==> config.mk <==
export PLATFORM = ihp-sg13g2
export DESIGN_NAME = rr_arbiter_8_flat
export DESIGN_NICKNAME = d
export VERILOG_FILES = /design/src/rtl/rr_arbiter_8_if.sv /design/src/rtl/rr_arbiter_8.sv /design/src/flat_wrapper.sv
export SDC_FILE = /design/constraint.sdc
export NUM_CORES = 1
export LEC_CHECK = 0
export BUFFER_PORTS_ARGS = -buffer_cell sg13g2_buf_2
export CAP_MARGIN = 20
export CORE_MARGIN = 24
export CORE_UTILIZATION = 40
export CTS_BUF_LIST = sg13g2_buf_16
export DETAILED_ROUTE_END_ITERATION = 7
export PLACE_DENSITY_LB_ADDON = 0.3
export SYNTH_ARGS = -nofsm -noshare
export SYNTH_HDL_FRONTEND = slang
export SYNTH_SLANG_ARGS = --single-unit
==> constraint.sdc <==
create_clock -name clk -period 1.94 [get_ports clk]
set_input_delay 0.097 -clock clk [delete_from_list [all_inputs] [get_ports clk]]
set_output_delay 0.097 -clock clk [all_outputs]
set_load 0.005 [all_outputs]
==> src/rtl/rr_arbiter_8_if.sv <==
// Request/grant bundle between eight requesters and the round-robin arbiter.
// The master side drives req/done; the slave (arbiter) side drives gnt, gnt_valid and timeout.
interface rr_arbiter_8_if;
  logic [7:0] req;
  logic       done;
  logic [7:0] gnt;
  logic       gnt_valid;
  logic       timeout;

  modport master (
    output req,
    output done,
    input  gnt,
    input  gnt_valid,
    input  timeout
  );

  modport slave (
    input  req,
    input  done,
    output gnt,
    output gnt_valid,
    output timeout
  );
endinterface

==> src/rtl/rr_arbiter_8.sv <==
// 8-way round-robin arbiter with a registered one-hot grant and an optional hold timeout.
// Latency: 1 cycle from req in IDLE to gnt. Backpressure: the owner holds gnt until done, req drop or timeout.
module rr_arbiter_8 #(
  parameter int unsigned MAX_HOLD = 16,
  parameter int unsigned CNT_W    = 8
) (
  input  logic         clk,
  input  logic         rst_n,
  rr_arbiter_8_if.slave bus
);

  typedef enum logic [0:0] {
    IDLE  = 1'b0,
    GRANT = 1'b1
  } state_t;

  localparam logic [CNT_W-1:0] HOLD_LIM = CNT_W'(MAX_HOLD);

  state_t           state_q, state_n;
  logic [7:0]       gnt_q, gnt_n;
  logic [2:0]       ptr_q, ptr_n;
  logic [CNT_W-1:0] cnt_q, cnt_n;
  logic             tout_q, tout_n;

  logic             found;
  logic [2:0]       sel;
  logic             owner_req;
  logic             hold_exp;

  always_ff @(posedge clk or negedge rst_n) begin
    if (!rst_n) begin
      state_q <= IDLE;
      gnt_q   <= '0;
      ptr_q   <= '0;
      cnt_q   <= '0;
      tout_q  <= 1'b0;
    end else begin
      state_q <= state_n;
      gnt_q   <= gnt_n;
      ptr_q   <= ptr_n;
      cnt_q   <= cnt_n;
      tout_q  <= tout_n;
    end
  end

  // Search order starts at ptr and wraps modulo 8.
  always_comb begin
    found = 1'b0;
    sel   = '0;
    for (int k = 0; k < 8; k++) begin
      if (!found && bus.req[ptr_q + 3'(k)]) begin
        found = 1'b1;
        sel   = ptr_q + 3'(k);
      end
    end
  end

  assign owner_req = |(bus.req & gnt_q);
  assign hold_exp  = (MAX_HOLD != 0) && (cnt_q == HOLD_LIM);

  always_comb begin
    state_n = state_q;
    gnt_n   = gnt_q;
    ptr_n   = ptr_q;
    cnt_n   = cnt_q;
    tout_n  = 1'b0;
    case (state_q)
      IDLE: begin
        gnt_n = '0;
        if (found) begin
          gnt_n   = 8'b1 << sel;
          ptr_n   = sel + 3'd1;
          cnt_n   = CNT_W'(1);
          state_n = GRANT;
        end
      end
      GRANT: begin
        // Every release passes through IDLE, which enforces the one-cycle gap.
        if (bus.done || !owner_req || hold_exp) begin
          gnt_n   = '0;
          state_n = IDLE;
          tout_n  = hold_exp && !bus.done && owner_req;
        end else if (cnt_q != '1) begin
          cnt_n = cnt_q + CNT_W'(1);
        end
      end
      default: begin
        gnt_n   = '0;
        state_n = IDLE;
      end
    endcase
  end

  assign bus.gnt       = gnt_q;
  assign bus.gnt_valid = |gnt_q;
  assign bus.timeout   = tout_q;

endmodule

==> src/flat_wrapper.sv <==
// flat-port wrapper written by rule: the top's interface ports become plain ports
module rr_arbiter_8_flat 
#(
  parameter int unsigned MAX_HOLD = 16,
  parameter int unsigned CNT_W    = 8
)
  (clk, rst_n, bus_req, bus_done, bus_gnt, bus_gnt_valid, bus_timeout);
  rr_arbiter_8_if bus_i ();
  input  logic clk;
  input  logic rst_n;
  input wire logic [$bits(bus_i.req)-1:0] bus_req;
  input wire logic [$bits(bus_i.done)-1:0] bus_done;
  output wire logic [$bits(bus_i.gnt)-1:0] bus_gnt;
  output wire logic [$bits(bus_i.gnt_valid)-1:0] bus_gnt_valid;
  output wire logic [$bits(bus_i.timeout)-1:0] bus_timeout;
  assign bus_i.req = bus_req;
  assign bus_i.done = bus_done;
  assign bus_gnt = bus_i.gnt;
  assign bus_gnt_valid = bus_i.gnt_valid;
  assign bus_timeout = bus_i.timeout;
  rr_arbiter_8 #(.MAX_HOLD(MAX_HOLD), .CNT_W(CNT_W)) u_core (.clk(clk), .rst_n(rst_n), .bus(bus_i));
endmodule
==> ihp-sg13g2_excerpts/config.mk <==
# From ihp-sg13g2/config.mk (excerpt)
# The design's config.mk overrides what is set with ?=.
export DONT_USE_CELLS += \
sg13g2_lgcp_1 \
sg13g2_sighold \
sg13g2_slgcp_1 \
sg13g2_dfrbp_2
export CORE_MARGIN ?= 17.5
export PLACE_DENSITY ?= 0.65
export MIN_ROUTING_LAYER    ?= Metal2
export MAX_ROUTING_LAYER    ?= Metal5
==> ihp-sg13g2_excerpts/tech.lef <==
# From ihp-sg13g2/lef/sg13g2_tech.lef (excerpt)
LAYER Metal1
  TYPE ROUTING ;
  DIRECTION HORIZONTAL ;
  PITCH 0.42 ;
  WIDTH 0.16 ;
END Metal1
LAYER Metal2
  TYPE ROUTING ;
  DIRECTION VERTICAL ;
  PITCH 0.48 ;
  WIDTH 0.20 ;
END Metal2
LAYER Metal3
  TYPE ROUTING ;
  DIRECTION HORIZONTAL ;
  PITCH 0.42 ;
  WIDTH 0.20 ;
END Metal3
LAYER Metal4
  TYPE ROUTING ;
  DIRECTION VERTICAL ;
  PITCH 0.48 ;
  WIDTH 0.20 ;
END Metal4
LAYER Metal5
  TYPE ROUTING ;
  DIRECTION HORIZONTAL ;
  PITCH 0.42 ;
  WIDTH 0.20 ;
END Metal5
# From ihp-sg13g2/lef/sg13g2_stdcell.lef (excerpt)
SITE CoreSite
  CLASS CORE ;
  SIZE 0.48 BY 3.78 ;
END CoreSite
==> ihp-sg13g2_excerpts/setRC.tcl <==
# From ihp-sg13g2/setRC.tcl (excerpt)
# kohm/um and pF/um, for estimates until the routed wires are extracted.
set_layer_rc -layer Metal2 -resistance 2.53519E-03 -capacitance 1.69121E-04
set_layer_rc -layer Metal3 -resistance 1.54329E-03 -capacitance 1.82832E-04
set_layer_rc -layer Metal4 -resistance 6.31424E-04 -capacitance 1.66454E-04
set_layer_rc -layer Metal5 -resistance 6.84051E-04 -capacitance 8.57431E-05
set_wire_rc -signal -resistance 2.07259E-03 -capacitance 1.73072E-04
set_wire_rc -clock -resistance 2.48603E-03 -capacitance 1.44812E-04
==> ihp-sg13g2_excerpts/cells.lib <==
/* An excerpt, not the whole library; the values are those that the flow read. Cells: for some kinds
   of gate, the type with the most instances after synthesis of the first run. It also covers part
   of the worst setup path after synthesis of the first run. Delay tables are given for some arcs of
   that path, cut to the rows and columns near its slews and loads. Where several tables fit an
   arc's edges, the slowest sets its delay; tables that set no delay on this path are left out.
   Further tables are examples, with their first few index points only. Everything else is left out.
   */
/* ihp-sg13g2/lib/sg13g2_stdcell_typ_1p20V_25C.lib */
library (sg13g2_stdcell_typ_1p20V_25C) {
  delay_model : table_lookup;
  capacitive_load_unit (1,pf);
  leakage_power_unit : "1pW";
  time_unit : "1ns";
  voltage_unit : "1V";
  input_threshold_pct_fall : 50;
  input_threshold_pct_rise : 50;
  nom_temperature : 25;
  nom_voltage : 1.2;
  output_threshold_pct_fall : 50;
  output_threshold_pct_rise : 50;
  slew_lower_threshold_pct_fall : 20;
  slew_lower_threshold_pct_rise : 20;
  slew_upper_threshold_pct_fall : 80;
  slew_upper_threshold_pct_rise : 80;
  operating_conditions (sg13g2_stdcell_typ_1p20V_25C) {
    process : 1;
    temperature : 25;
    voltage : 1.2;
  }
  lu_table_template (TIMING_DELAY_7x7ds1) {
    variable_1 : input_net_transition;
    variable_2 : total_output_net_capacitance;
  }
  power_lut_template (passive_POWER_7x1ds1) {
    variable_1 : input_transition_time;
  }
  cell (sg13g2_a21oi_1) {
    area : 9.072;
    cell_leakage_power : 114.477;
    pin (Y) {
      direction : "output";
      function : "!((A1*A2)+B1)";
    }
    pin (A1) {
      direction : "input";
      capacitance : 0.00301392;
      rise_capacitance : 0.00298592;
      fall_capacitance : 0.00304192;
    }
    pin (A2) {
      direction : "input";
      capacitance : 0.00304949;
      rise_capacitance : 0.00309582;
      fall_capacitance : 0.00300316;
    }
    pin (B1) {
      direction : "input";
      capacitance : 0.00287829;
      rise_capacitance : 0.0029488;
      fall_capacitance : 0.00280779;
    }
  }
  cell (sg13g2_a221oi_1) {
    area : 14.5152;
    pin (Y) {
      direction : "output";
      function : "!((A1*A2)+(B1*B2)+C1)";
      timing () {
        related_pin : "A2";
        timing_sense : negative_unate;
        timing_type : combinational;
        when : "(A1 * B1 * !B2 * !C1)";
        cell_rise (TIMING_DELAY_7x7ds1) {
          index_1 ("0.0186, 0.0966, 0.174");
          index_2 ("0.001, 0.0234, 0.039");
          values ( \
            "0.118621, 0.318279, 0.455509", \
            "0.148888, 0.349803, 0.48724", \
            "0.16945, 0.373222, 0.510878" \
          );
        }
      }
    }
    pin (A1) {
      direction : "input";
      capacitance : 0.00296655;
      rise_capacitance : 0.00294125;
      fall_capacitance : 0.00299185;
    }
    pin (A2) {
      direction : "input";
      capacitance : 0.00300247;
      rise_capacitance : 0.00305076;
      fall_capacitance : 0.00295419;
    }
    pin (B1) {
      direction : "input";
      capacitance : 0.00292453;
      rise_capacitance : 0.00291621;
      fall_capacitance : 0.00293285;
    }
    pin (B2) {
      direction : "input";
      capacitance : 0.00302059;
      rise_capacitance : 0.00308525;
      fall_capacitance : 0.00295594;
    }
    pin (C1) {
      direction : "input";
      capacitance : 0.0028559;
      rise_capacitance : 0.00293337;
      fall_capacitance : 0.00277843;
    }
  }
  cell (sg13g2_buf_16) {
    area : 45.36;
    pin (X) {
      direction : "output";
      function : "A";
      timing () {
        related_pin : "A";
        timing_sense : positive_unate;
        timing_type : combinational;
        cell_rise (TIMING_DELAY_7x7ds1) {
          index_1 ("0.0186, 0.0966");
          index_2 ("0.001, 0.3744");
          values ( \
            "0.0559696, 0.129942", \
            "0.09361, 0.168776" \
          );
        }
      }
    }
    pin (A) {
      direction : "input";
      capacitance : 0.0170499;
      rise_capacitance : 0.0173358;
      fall_capacitance : 0.016764;
    }
  }
  cell (sg13g2_dfrbpq_1) {
    area : 48.9888;
    cell_leakage_power : 510.516;
    pin (Q) {
      direction : "output";
      function : "IQ";
    }
    pin (CLK) {
      direction : "input";
      capacitance : 0.00276968;
      rise_capacitance : 0.00296935;
      fall_capacitance : 0.00253673;
      internal_power () {
        rise_power (passive_POWER_7x1ds1) {
          index_1 ("0.0186, 0.0966, 0.174");
          values ( \
            "0.0110468, 0.0106605, 0.0106869" \
          );
        }
      }
    }
    pin (D) {
      direction : "input";
      capacitance : 0.00141962;
      rise_capacitance : 0.00140953;
      fall_capacitance : 0.00142972;
    }
    pin (RESET_B) {
      direction : "input";
      capacitance : 0.00508666;
      rise_capacitance : 0.00509659;
      fall_capacitance : 0.00507838;
    }
    ff (IQ,IQN) {
      clear : "RESET_B'";
      clocked_on : "CLK";
      next_state : "D";
    }
  }
  cell (sg13g2_mux2_1) {
    area : 18.144;
    pin (X) {
      direction : "output";
      function : "(!S*A0)+(S*A1)";
      timing () {
        related_pin : "A0";
        timing_sense : positive_unate;
        timing_type : combinational;
        cell_fall (TIMING_DELAY_7x7ds1) {
          index_1 ("0.0186, 0.0966, 0.174");
          index_2 ("0.001, 0.0234");
          values ( \
            "0.0971854, 0.171616", \
            "0.128783, 0.204304", \
            "0.152721, 0.23051" \
          );
        }
      }
    }
    pin (A0) {
      direction : "input";
      capacitance : 0.00278055;
      rise_capacitance : 0.00282301;
      fall_capacitance : 0.00273808;
    }
    pin (A1) {
      direction : "input";
      capacitance : 0.00288461;
      rise_capacitance : 0.0029269;
      fall_capacitance : 0.00284232;
    }
    pin (S) {
      direction : "input";
      capacitance : 0.00505031;
      rise_capacitance : 0.00509659;
      fall_capacitance : 0.00500403;
    }
  }
  cell (sg13g2_nand2_1) {
    area : 7.2576;
    cell_leakage_power : 81.2456;
    pin (Y) {
      direction : "output";
      function : "!(A*B)";
    }
    pin (A) {
      direction : "input";
      capacitance : 0.00288593;
      rise_capacitance : 0.00292764;
      fall_capacitance : 0.00284422;
    }
    pin (B) {
      direction : "input";
      capacitance : 0.00297812;
      rise_capacitance : 0.00309603;
      fall_capacitance : 0.0028602;
    }
  }
  cell (sg13g2_o21ai_1) {
    area : 9.072;
    pin (Y) {
      direction : "output";
      function : "!((A1+A2)*B1)";
      timing () {
        related_pin : "A2";
        timing_sense : negative_unate;
        timing_type : combinational;
        cell_fall (TIMING_DELAY_7x7ds1) {
          index_1 ("0.0186, 0.0966");
          index_2 ("0.001, 0.0234");
          values ( \
            "0.0393224, 0.133673", \
            "0.0625656, 0.168741" \
          );
        }
      }
    }
    pin (A1) {
      direction : "input";
      capacitance : 0.00337155;
      rise_capacitance : 0.00346418;
      fall_capacitance : 0.00327892;
    }
    pin (A2) {
      direction : "input";
      capacitance : 0.0033406;
      rise_capacitance : 0.00352754;
      fall_capacitance : 0.00315366;
    }
    pin (B1) {
      direction : "input";
      capacitance : 0.00320963;
      rise_capacitance : 0.00329962;
      fall_capacitance : 0.00311964;
    }
  }
}
[Word-level counts from Yosys, hierarchy flattened]
Cells that the tools add are included.
W data, S select, Z words.
Operators by class
  add/subtract/negate cells: 9
  magnitude comparators: 8
  eq/ne operators: 6
  shifts and indexed selects: 1
  mux-type cells: 44
  bitwise operators: 2
  reductions and logical operators: 24
Operator list (number)
  $mux W8: 5
  $lt A3 B4 Y1 const B: 8
  $pmux W8 S2: 2
  $bmux W1 S3: 8
  $mux W3: 8
  $mux W1: 20
  $reduce_or A8 Y1: 2
  $add A3 B3 Y3 const B: 4
  $logic_and A1 B1 Y1: 9
  $logic_not A1 Y1: 9
  $add A8 B1 Y8 const B: 1
  $and A8 B8 Y8: 1
  $eq A8 B5 Y1 const B: 1
  $ne A8 B8 Y1 const B: 1
  $shl A1 B3 Y8 const A: 1
  $add A3 B1 Y3 const B: 2
  $add A3 B2 Y3 const B: 2
  $ne A2 B2 Y1 const B: 3
  $reduce_and A3 Y1: 1
  $logic_or A1 B1 Y1: 2
  $ne A2 B1 Y1 const B: 1
  $pmux W1 S2: 1
  $reduce_and A2 Y1: 1
  $not A1 Y1: 1
Storage, ports and cells
  flip-flop bits (word level): 21
  input port bits: 11
  output and inout port bits: 10
  logic and storage cells: 99

[Depth between registers and ports, before layout]
Gate-level depths: netlist of the first run.
  depth after elaboration: 27
  mapped depth: 12
  mapped depth without buffers: 9

[Least setup slack after synthesis of the first run]
OpenSTA, ideal clock, no wires.
  path kind: register to register
  from: register u_core.ptr_q[0]
  to: register u_core.ptr_q[2]
  setup time: 0.123 ns
  data arrival time: 1.633 ns
  required time: 1.817 ns
  path slack: 0.184 ns
  stages on the path, launching flop included: 12
  buffers on the path: 2
  clock period less this slack: 1.756 ns
  path through: dfrbpq_1 buf_16 buf_16 mux2_2 mux2_1 a221oi_1 and3_1 o21ai_1 a221oi_1 nand4_1 mux2_1 nand4_1
Between the ends
  cells in the longest elaborated chain, start to end: 25
  elaborated cells between the ends (all ways): 55
  classes of those cells: add/sub: 8; mux: 32; reduce/logical: 15
Ends and longest elaborated chain
  from (decl): line rr_arbiter_8.sv:21  | logic [2:0] ptr_q, ptr_n;
  from (signal assigned): line rr_arbiter_8.sv:40  | ptr_q <= ptr_n;
  parallel branches: the longest is 25 deep, another holds $add A3 B1 Y3
Parallel ways; which one is timed is not known. The select of a mux whose other input is x is not followed.
A chain may end at the register's enable or synchronous reset.

[Final worst setup path of the first run]
  from: register u_core.ptr_q[0]
  to: register u_core.gnt_q[6] (netlist: u_core.bus.gnt[6])
Between the ends
  cells in the longest elaborated chain, start to end: 27
  elaborated cells between the ends (all ways): 56
  classes of those cells: add/sub: 7; shift: 1; mux: 34; reduce/logical: 14
Ends and longest elaborated chain
  parallel branches: the longest is 25 deep, another holds $add A3 B1 Y3
  $mux W8 (*): line rr_arbiter_8.sv:70  | if (found) begin
  $pmux W8 S2 (*): line rr_arbiter_8.sv:67  | case (state_q)
  to (signal assigned): line rr_arbiter_8.sv:39  | gnt_q <= gnt_n;
  to (decl): line rr_arbiter_8.sv:20  | logic [7:0] gnt_q, gnt_n;
Mark *: on every way between the ends. The select of a mux whose other input is x is not followed.

[Cells and area after synthesis of the first run, for the excerpt's cell types]
Instances and area
  a21oi_1: number 30, area 272.2 um^2
  dfrbpq_1: number 21, area 1028.8 um^2
  nand2_1: number 20, area 145.2 um^2
  mux2_1: number 18, area 326.6 um^2
  o21ai_1: number 12, area 108.9 um^2
  a221oi_1: number 8, area 116.1 um^2
  buf_16: number 2, area 90.7 um^2
  types not in the excerpt (25): number 145, area 1587.2 um^2
  all cells: number 256, area 3675.6 um^2

[Worst setup path after synthesis of the first run, arc by arc]
OpenSTA, ideal clock, no wires.
Launch
  path kind: register to register
  launch clock arrival: 0.0000 ns
Arcs
  dfrbpq_1: arc CLK to Q, edge in and out rise to rise, input transition 0.0000 ns, fanout 1, load 0.0173 pF, cell delay 0.1948 ns, output arrival 0.1948 ns
  buf_16: arc A to X, edge in and out rise to rise, input transition 0.0798 ns, fanout 7, load 0.0442 pF, cell delay 0.0942 ns, output arrival 0.2890 ns
  buf_16: arc A to X, edge in and out rise to rise, input transition 0.0276 ns, fanout 10, load 0.0628 pF, cell delay 0.0726 ns, output arrival 0.3616 ns
  mux2_2: arc S to X, edge in and out rise to fall, input transition 0.0298 ns, fanout 5, load 0.0138 pF, cell delay 0.1867 ns, output arrival 0.5484 ns
  mux2_1: arc A0 to X, edge in and out fall to fall, input transition 0.0533 ns, fanout 1, load 0.0030 pF, cell delay 0.1178 ns, output arrival 0.6661 ns
  a221oi_1: arc A2 to Y, edge in and out fall to rise, input transition 0.0357 ns, fanout 2, load 0.0051 pF, cell delay 0.1618 ns, output arrival 0.8279 ns
  and3_1: arc B to X, edge in and out rise to rise, input transition 0.1342 ns, fanout 1, load 0.0035 pF, cell delay 0.1495 ns, output arrival 0.9774 ns
  o21ai_1: arc A2 to Y, edge in and out rise to fall, input transition 0.0362 ns, fanout 6, load 0.0172 pF, cell delay 0.1145 ns, output arrival 1.0920 ns
  a221oi_1: arc A2 to Y, edge in and out fall to rise, input transition 0.1208 ns, fanout 3, load 0.0092 pF, cell delay 0.2293 ns, output arrival 1.3213 ns
  nand4_1: arc D to Y, edge in and out rise to fall, input transition 0.1861 ns, fanout 1, load 0.0028 pF, cell delay 0.1440 ns, output arrival 1.4652 ns
  mux2_1: arc A1 to X, edge in and out fall to fall, input transition 0.0806 ns, fanout 1, load 0.0029 pF, cell delay 0.1286 ns, output arrival 1.5939 ns
  nand4_1: arc B to Y, edge in and out fall to rise, input transition 0.0373 ns, fanout 1, load 0.0014 pF, cell delay 0.0393 ns, output arrival 1.6332 ns
At the end point
  data arrival time: 1.6332 ns
  required time: 1.8175 ns
  path slack: 0.1842 ns

==> results.yml, run 1 <==
route:
  wl_per_cell_um: 25.68
  route.metal3.wl_mm: 3.397
  ant_nets: 0
  drc: 0
  route.metal4.wl_um: 271
  first_pass_iters: 4
  drt-total-wl_mm: 7.910
  highest_layer: "Metal4"
  via_per_inst: 6.679
  drt-initial-drc-count: 121
  wl_metal2_mm: 4.242
  vias: 2057
die:
  fp.dieArea_um2: 20700
  initial_core_util_pct: 42.42
  core_area_um2: 8666
  io_pins: 21
  num_rows: 24
  dieWidth_um: 143.9
  die_y_um: 143.9
  tap_cells: 0
clock_tree:
  cts_max_level: 2
  clk_latency_ns: 0.13
  cts-root-buf: "buf_16"
  cts_tree: "done"
  cts_hold_buf: 0
  cts_buffers: 5
  clk_path_buf_depth: 2
  clkSinkCount: 21
  clk_pin_slew_ns: 0.02
grt:
  globalRouteOverflowTotal: 0
  first_global_vias: 1984
  grt_pass1_wl_mm: 12.53
  grt_use_total_pct: 5.317
  grt_start_max_net_pins: 9
  antenna_found_initial: 0
place:
  place_congestion: 0.4992
  hpwlAfterDp_mm: 6.250
  io_buffers: 20
pwr:
  ir_drop_uv: 13830
  total_power_w: 0.003375
  power_density_nw_per_um2: 795.6
  switching_share_pct: 38.23
  p_int_w: 0.002084
  switchingPower_w: 0.001290
  p_seq_share_pct: 25.0
  p_leak_nw: 296.5
  combPwrFrac_pct: 59.4
  p_clk_share_pct: 15.6
sta:
  hold_violations: 0
  final_max_slew_viol_count: 0
  drv_fanout: 0
  setup_tns_ns: 0
  tightest_slew_ns: 0.2440
  setup_viol: 0
  rsz0062_at_grt: "false"
  slew_headroom_pct: 90.27
  min_period_over_period_pct: 92.82
  max_freq_mhz: 555.3
  skew_ns: 0.0004491
  fin_crit_ns: 1.801
synth:
  yosysWarnings: 1
  synth_area_um2: 3676
  syn_area_per_cell_um2: 14.36
  postSynthNetCount: 267
  synth_cells: 256
  ys_seq_area_share_pct: 27.99
  ys_seq_elements: 21
  synth.distinct_cells: 32
final_layout:
  finish.utilization_pct: 48.95
  insertedDiodeCount: 0
  fillers: 527
  drive_gt1_share_pct: 12.66
  fin_nets: 318
  synthToLayoutAreaGrowth_pct: 15.40
critical_path:
  setup.worst_path.start_class: "flip-flop"
  criticalPathCategory: "flip-flop to flip-flop"
  crit_arrival_ns: 1.82
  cp.required_ns: 1.96
  critPathCaptureType: "flip-flop"
  critPathMaxFanout: 8
status:
  status: "finished, final reports clean"
job:
  maxCapViolations: 0
worst_hold_path:
  worstHoldPathType: "input port to flip-flop"
final cells by class:
type / instances / area, um2 / share of cell area, %
inverters: 13 / 72.58 / 1.711
flip-flops and latches: 21 / 1031 / 24.29
clock buffers: 5 / 226.8 / 5.346
repair buffers: 61 / 522.5 / 12.32
clock inverters: 3 / 16.33 / 0.3849
multi-input cells: 205 / 2373 / 55.95
power by group through the flow:
stage | clock network (W) | logic [W] | registers (W)
after global placement | 0 | 0.00189 | 0.000840
after global routing | 0.000551 | 0.00219 | 0.000857
final | 0.000527 | 0.00200 | 0.000845
after CTS | 0.000534 | 0.00192 | 0.000840
after detailed placement | 0 | 0.00190 | 0.000843
after floorplan | 0 | 0.00153 | 0.000808
cell usage in the layout, fill, tap and decap left out, types with 8 or more instances in the layout:
cell type  instances
and2_1             8
nor2b_1           11
mux2_1            18
nor2_1            19
o21ai_1           12
nor4_1            10
inv_1             15
a21o_1             9
buf_1             33
dfrbpq_1          20
a21oi_1           29
a221oi_1           8
buf_2             26
a22oi_1           11
nand2_1           20
state kept, by name, summed over array words and instances (netlist names):
name	flops
u_core.ptr_q	3
u_core.cnt_q	8
u_core.state_q	1
u_core.bus.gnt	8
u_core.bus.timeout	1
metal layers:
| metal | vias up | track usage (%) |
|---|---|---|
| Metal4 | 0 | 0 |
| Metal3 | 52 | 8.129 |
| Metal2 | 938 | 13.81 |
| Metal1 | 1067 | - |
| Metal5 | - | 0 |
cell usage after synthesis, drive strengths merged:
master,number,area [um2]
and3,4,50.80
nor2,19,137.9
and4,2,29.03
and2,8,72.58
nor3,8,72.58
nand4,6,65.32
or4,1,14.52
xnor2,4,58.06
nor2b,11,99.79
inv,13,72.58
a22oi,11,119.3
nand3b,2,25.40
nor4,10,108.9
buf,17,214.1
mux4,7,266.7
or3,1,12.70
a21oi,31,286.7
or2,2,18.14
nand2,20,145.2
o21ai,12,108.9
a221oi,8,116.1
a21o,9,114.3
nand2b,7,63.50
dfrbpq,21,1029
mux2,19,346.6
nand3,3,27.22
worst paths after layout:
check	start	to	slack (ns)	cells past startpoint
worst max-delay path	u_core.ptr_q[0]$_DFFE_PN0P_	u_core.bus.gnt[6]$_DFFE_PN0P_	0.14	12
worst min-delay path	bus_done	u_core.bus.timeout$_DFF_PN0_	0.19	3
worst max register to register	u_core.ptr_q[0]$_DFFE_PN0P_	u_core.bus.gnt[6]$_DFFE_PN0P_	0.14	12
worst min register to register	u_core.cnt_q[5]$_DFFE_PN0P_	u_core.cnt_q[5]$_DFFE_PN0P_	0.29	1
max in group asynchronous	rst_n	u_core.ptr_q[0]$_DFFE_PN0P_	1.25	3
min in group asynchronous	rst_n	u_core.cnt_q[5]$_DFFE_PN0P_	0.20	1
kinds of logic after synthesis:
kind of cell | count (synthesis) | synth area share, %
DFF | 21 | 27.99
muxes | 26 | 16.69
and+or+nand+nor | 104 | 25.67
xor gates and xnor gates | 4 | 1.580
AOI/OAI and AO/OA | 71 | 20.28
buffers and inverters | 30 | 7.800
critical path: stages, from the launching register on:
cell and delay, ns:
dfrbpq_2 0.21, buf_8 0.10, buf_1 0.11, nor4_1 0.17
a221oi_1 0.08, a221oi_1 0.20, and3_1 0.17, o21ai_1 0.09
buf_1 0.14, inv_1 0.05, a21oi_1 0.09, a221oi_1 0.18
a21o_1 0.11
timing repair:
| action | 4_1_cts | 5_1_grt |
|---|---|---|
| setup endpoints to repair | 0 | 14 |
| setup buffers | 0 | 3 |
| resized for setup | 0 | 7 |
per-stage QoR:
stage                     cell area [um2]  cells  setup slack, ns  hold slack [ns]
final                                4242    308           0.1393           0.1919
after global routing                 4242    308         0.001512           0.1942
after CTS                            4186    305          0.07857           0.1828
after detailed placement             3943    297          0.05638           0.2949
after global placement               3943    297          0.06767           0.2918
after floorplan                      3676    256           0.1842           0.1940
(Power assumes the default switching activity.)
==> inputs of run 2 (changes only) <==
REMOVE_ABC_BUFFERS = 1   (was unset)
==> results.yml, run 2 (synthesized netlist as in run 1, its figures left out) <==
grt:
  grtUsagemetal2_pct: 12.53
  globalRouteOverflowTotal: 0
  grt_use_total_pct: 5.083
  busiest_layer: "Metal2"
  use_metal3_pct: 8.287
  grt_pass1_wl_mm: 12.14
  first_global_vias: 2070
  antenna_found_initial: 0
  metal4_usage_pct: 0
  grt_start_max_net_pins: 9
final_layout:
  layout_commonest_cell: "buf_1"
  final_cell_mix: "36 x buf_1, 30 x a21oi_1, 27 x buf_2"
  synthToLayoutAreaGrowth_pct: 15.25
  insertedDiodeCount: 0
  drive_gt1_share_pct: 11.90
  fin_nets: 321
die:
  die_y_um: 143.9
  tap_cells: 0
  dieWidth_um: 143.9
  core_area_um2: 8666
  num_rows: 24
  initial_core_util_pct: 42.42
  fp.dieArea_um2: 20700
  io_pins: 21
sta:
  slew_headroom_pct: 87.67
  rsz0062_at_grt: "false"
  max_freq_mhz: 554.1
  fin_ws_ns: 0.1354
  setup_viol: 0
  final_max_slew_viol_count: 0
  drv_fanout: 0
  fin_crit_ns: 1.805
  tightest_slew_ns: 0.3091
  hold_ws_ns: 0.1651
  hold_violations: 0
  min_period_over_period_pct: 93.02
  skew_ns: 0.003355
critical_path:
  critPathMaxStageDelay_ns: 0.23
  criticalPathCategory: "flip-flop to flip-flop"
  regToRegStartpoint: "u_core.ptr_q[0]$_DFFE_PN0P_"
  crit_arrival_ns: 1.82
  critPathCaptureType: "flip-flop"
  crit_chain: "buf_8 > and2_1 > xnor2_1 > mux2_1 > nor3_1 > o21ai_1 > a221oi_1 > nand4_1 > mux2_1 > nand4_1"
  cp.required_ns: 1.95
  setup.worst_path.start_class: "flip-flop"
  startpoint: "u_core.ptr_q[0]$_DFFE_PN0P_"
  endpoint: "u_core.ptr_q[2]$_DFFE_PN0P_"
  critPathMaxFanout: 8
  reg2reg_setup_slack_ns: 0.14
  rr_worst_depth: 10
  slowest_stage: "dfrbpq_2"
  rr_endpoint: "u_core.ptr_q[2]$_DFFE_PN0P_"
pwr:
  power_density_nw_per_um2: 786.4
  ir_drop_uv: 10200
  p_leak_nw: 302.0
clock_tree:
  cts_max_level: 2
  cts-root-buf: "buf_16"
  cts_buffers: 5
  clk_pin_slew_ns: 0.02
  clk_latency_ns: 0.14
  cts_tree: "done"
  clkSinkCount: 21
  clk_path_buf_depth: 2
place:
  place_congestion: 0.4687
  io_buffers: 20
  hpwlAfterDp_mm: 6.049
  pre_cts_slack_ns: 0.02339
route:
  ant_nets: 0
  via_per_inst: 6.698
  drt-initial-drc-count: 130
  first_pass_iters: 4
  drt-total-wl_mm: 7.474
  vias: 2083
  drc: 0
  wl_per_cell_um: 24.03
job:
  maxCapViolations: 0
status:
  status: "finished, final reports clean"
worst_hold_path:
  worstHoldPathType: "input port to async pin"
==> run 2: changes by cell type in the layout (fill, tap and decap cells not counted) <==
cell / delta
nor3_2: -1
buf_2: +1
buf_8: -1
a21oi_2: -1
buf_1: +3
nor3_1: +1
a21oi_1: +1
==> run 2: final cells by class <==
type	count	area [um2]
clock buffers	5	226.8
clock inverters	3	16.33
fillers	506	4429
inverters	13	72.58
multi-input cells	205	2361
flip-flops and latches	21	1031
repair buffers	64	529.8
==> run 2: report_power, final <==
group	switching, W	internal (W)
Clock	0.000146	0.000380
Combinational	0.00103	0.000935
Sequential	0.0000778	0.000760
Total	0.00126	0.00207
==> run 2: routing by layer <==
layer / vias to the layer above / wire length [um]
Metal1: 1075 / -
Metal2: 978 / 3900
Metal3: 30 / 3407
Metal4: 0 / 167
Metal5: - / 0
==> run 2: worst min-delay path by stage <==
stage | endpoint | cells after the start | slack, ns
floorplan | u_core.bus.gnt[0]$_DFFE_PN0P_ | 0 | 0.19
global placement | u_core.cnt_q[3]$_DFFE_PN0P_ | 1 | 0.29
detailed placement | u_core.cnt_q[5]$_DFFE_PN0P_ | 1 | 0.30
CTS | u_core.cnt_q[5]$_DFFE_PN0P_ | 1 | 0.16
global route | u_core.cnt_q[3]$_DFFE_PN0P_ | 1 | 0.16
finish | u_core.cnt_q[5]$_DFFE_PN0P_ | 1 | 0.17
==> run 2: worst max-delay path, delay by kind of cell (launching register included) <==
kind | cells | cell delay, ns
simple gates | 4 | 0.47
mux | 2 | 0.37
compound gates | 2 | 0.32
flops | 1 | 0.23
xor+xnor | 1 | 0.16
buf+inv | 1 | 0.12
==> run 2: repair_timing <==
action / 4_1_cts / 5_1_grt
endpoints found under the setup margin: 0 / 14
setup buffers: 0 / 1
hold buffers: 0 / 0
gates resized for setup: 0 / 2
==> run 2: through the flow <==
step / std cells / area [um2] / TNS [ns] / utilization [%] / power, W
6_report: 311 / 4237 / 0 / 48.89 / 0.003331
3_5_place_dp: 302 / 3981 / 0 / 45.94 / 0.002766
5_1_grt: 311 / 4237 / 0 / 48.89 / 0.003562
2_1_floorplan: 239 / 3462 / -0.4984 / - / 0.002203
3_3_place_gp: 302 / 3981 / 0 / 45.94 / 0.002766
4_1_cts: 310 / 4224 / 0 / 48.74 / 0.003304
==> inputs of run 3 (changes only) <==
CORE_ASPECT_RATIO = 0.6   (was unset)
PLACE_DENSITY = 0.68   (was unset)
PLACE_DENSITY_LB_ADDON = unset   (was 0.3)
TNS_END_PERCENT = 50   (was unset)
==> results.yml, run 3 (synthesized netlist as in run 1, its figures left out) <==
sta:
  drv_fanout: 0
  fin_crit_ns: 1.869
  rsz0062_at_grt: "true"
  slew_headroom_pct: 90.29
  setup_tns_ns: 0
  final_max_slew_viol_count: 0
  tightest_slew_ns: 0.2435
  min_period_over_period_pct: 96.37
  setup_viol: 0
  max_freq_mhz: 534.9
  skew_ns: 0.001415
  hold_violations: 0
worst_hold_path:
  hold_depth: 3
  worstHoldPathType: "input port to flip-flop"
  min_from: "bus_done"
  holdPathEnd: "u_core.bus.timeout$_DFF_PN0_"
critical_path:
  crit_arrival_ns: 1.87
  reg2reg_setup_slack_ns: 0.07
  rr_endpoint: "u_core.bus.gnt[3]$_DFFE_PN0P_"
  setup.worst_path.start_class: "flip-flop"
  regToRegStartpoint: "u_core.ptr_q[0]$_DFFE_PN0P_"
  critPathMaxFanout: 7
  rr_worst_depth: 12
  cp.required_ns: 1.94
  critPathCaptureType: "flip-flop"
  criticalPathCategory: "flip-flop to flip-flop"
grt:
  grt_pass1_wl_mm: 13.18
  antenna_found_initial: 0
  globalRouteOverflowTotal: 0
  first_global_vias: 2184
  grt_start_max_net_pins: 9
  grt_use_total_pct: 5.391
route:
  wl_per_cell_um: 26.61
  first_pass_iters: 4
  ant_nets: 0
  drt-total-wl_mm: 8.355
  vias: 2160
  via_per_inst: 6.879
  drc: 0
  drt-initial-drc-count: 127
die:
  fp.dieArea_um2: 21000
  initial_core_util_pct: 43.80
  num_rows: 18
  dieWidth_um: 171.8
  core_area_um2: 8393
  die_y_um: 122.3
  io_pins: 21
  tap_cells: 0
final_layout:
  drive_gt1_share_pct: 17.52
  synthToLayoutAreaGrowth_pct: 19.40
  fillers: 475
  insertedDiodeCount: 0
  finish.utilization_pct: 52.29
  final_cell_mix: "32 x buf_1, 30 x buf_2, 26 x a21oi_1"
  fin_nets: 324
  layout_commonest_cell: "buf_1"
place:
  place_congestion: 0.4995
  io_buffers: 20
  hpwlAfterDp_mm: 6.431
pwr:
  total_power_w: 0.003589
  power_density_nw_per_um2: 817.8
  p_leak_nw: 277.8
  ir_drop_uv: 7774
clock_tree:
  cts_buffers: 5
  clk_pin_slew_ns: 0.02
  clk_latency_ns: 0.13
  clkSinkCount: 21
  cts_tree: "done"
  cts_max_level: 2
  clk_path_buf_depth: 2
  cts-root-buf: "buf_16"
status:
  status: "finished, final reports clean"
job:
  maxCapViolations: 0
-- run 3: cell types whose count changed in the layout (fill, tap and decap cells not counted), moves of 2 or more --
cell,previous run,this run
a21oi_1,30,26
a21oi_2,1,5
buf_1,36,32
buf_8,1,5
buf_2,27,30
nor4_1,10,8
nor4_2,0,2
-- run 3: worst max-delay path, stage by stage (launching register included) --
cell,delay [ns]
dfrbpq_2,0.21
buf_8,0.10
buf_2,0.09
mux2_1,0.18
mux4_1,0.21
a221oi_1,0.15
a21o_1,0.19
a21oi_2,0.07
a221oi_1,0.12
buf_2,0.13
buf_1,0.07
o21ai_1,0.11
o21ai_1,0.10
-- run 3: how the worst max path moves through the flow --
stage	startpoint	endpoint	slack, ns
floorplan	u_core.ptr_q[0]$_DFFE_PN0P_	u_core.ptr_q[2]$_DFFE_PN0P_	-0.18
global placement	u_core.ptr_q[0]$_DFFE_PN0P_	u_core.ptr_q[2]$_DFFE_PN0P_	0.07
detailed placement	u_core.ptr_q[0]$_DFFE_PN0P_	u_core.ptr_q[2]$_DFFE_PN0P_	-0.05
CTS	u_core.ptr_q[0]$_DFFE_PN0P_	u_core.ptr_q[2]$_DFFE_PN0P_	0.002
global route	u_core.ptr_q[0]$_DFFE_PN0P_	u_core.bus.gnt[7]$_DFFE_PN0P_	-0.05
finish	u_core.ptr_q[0]$_DFFE_PN0P_	u_core.bus.gnt[3]$_DFFE_PN0P_	0.07
-- run 3: final cells by class --
| cell class | instances | area (um2) | area share, % |
|---|---|---|---|
| Inverter | 13 | 74.39 | 1.695 |
| Sequential cell | 21 | 1032 | 23.52 |
| Timing Repair Buffer | 67 | 622.3 | 14.18 |
| Clock inverter | 3 | 16.33 | 0.3721 |
| Multi-Input combinational cell | 205 | 2417 | 55.06 |
| Clock buffer | 5 | 226.8 | 5.167 |
-- run 3: metal layers --
| metal | track usage (%) | vias to the layer above | wire [um] |
|---|---|---|---|
| Metal5 | 0 | - | 7 |
| Metal1 | - | 1077 | - |
| Metal4 | 0 | 3 | 170 |
| Metal2 | 10.98 | 1033 | 3851 |
| Metal3 | 10.57 | 47 | 4326 |
-- run 3: report_power, final --
part	internal [W]	switching (W)	total, W
clock	0.000380	0.000145	0.000524
combinational	0.00104	0.00117	0.00221
sequential	0.000762	0.0000886	0.000850
total	0.00218	0.00141	0.00359
-- run 3: stage by stage --
| step | instances | setup WS (ns) | area, um2 | hold slack (ns) |
|---|---|---|---|---|
| after global placement | 294 | 0.07125 | 3955 | 0.2943 |
| after CTS | 303 | 0.002113 | 4208 | 0.1731 |
| after global routing | 314 | -0.05367 | 4389 | 0.1949 |
| final | 314 | 0.07052 | 4389 | 0.1824 |
| after detailed placement | 294 | -0.04722 | 3955 | 0.2925 |
| after floorplan | 239 | -0.1829 | 3462 | 0.1940 |
-- run 3: what timing repair did --
item	4_1_cts	5_1_grt
gates cloned	0	0
hold buffers	0	0
setup buffers	1	11
resized for setup	0	20
pin swaps	1	12
endpoints found under the setup margin	3	12
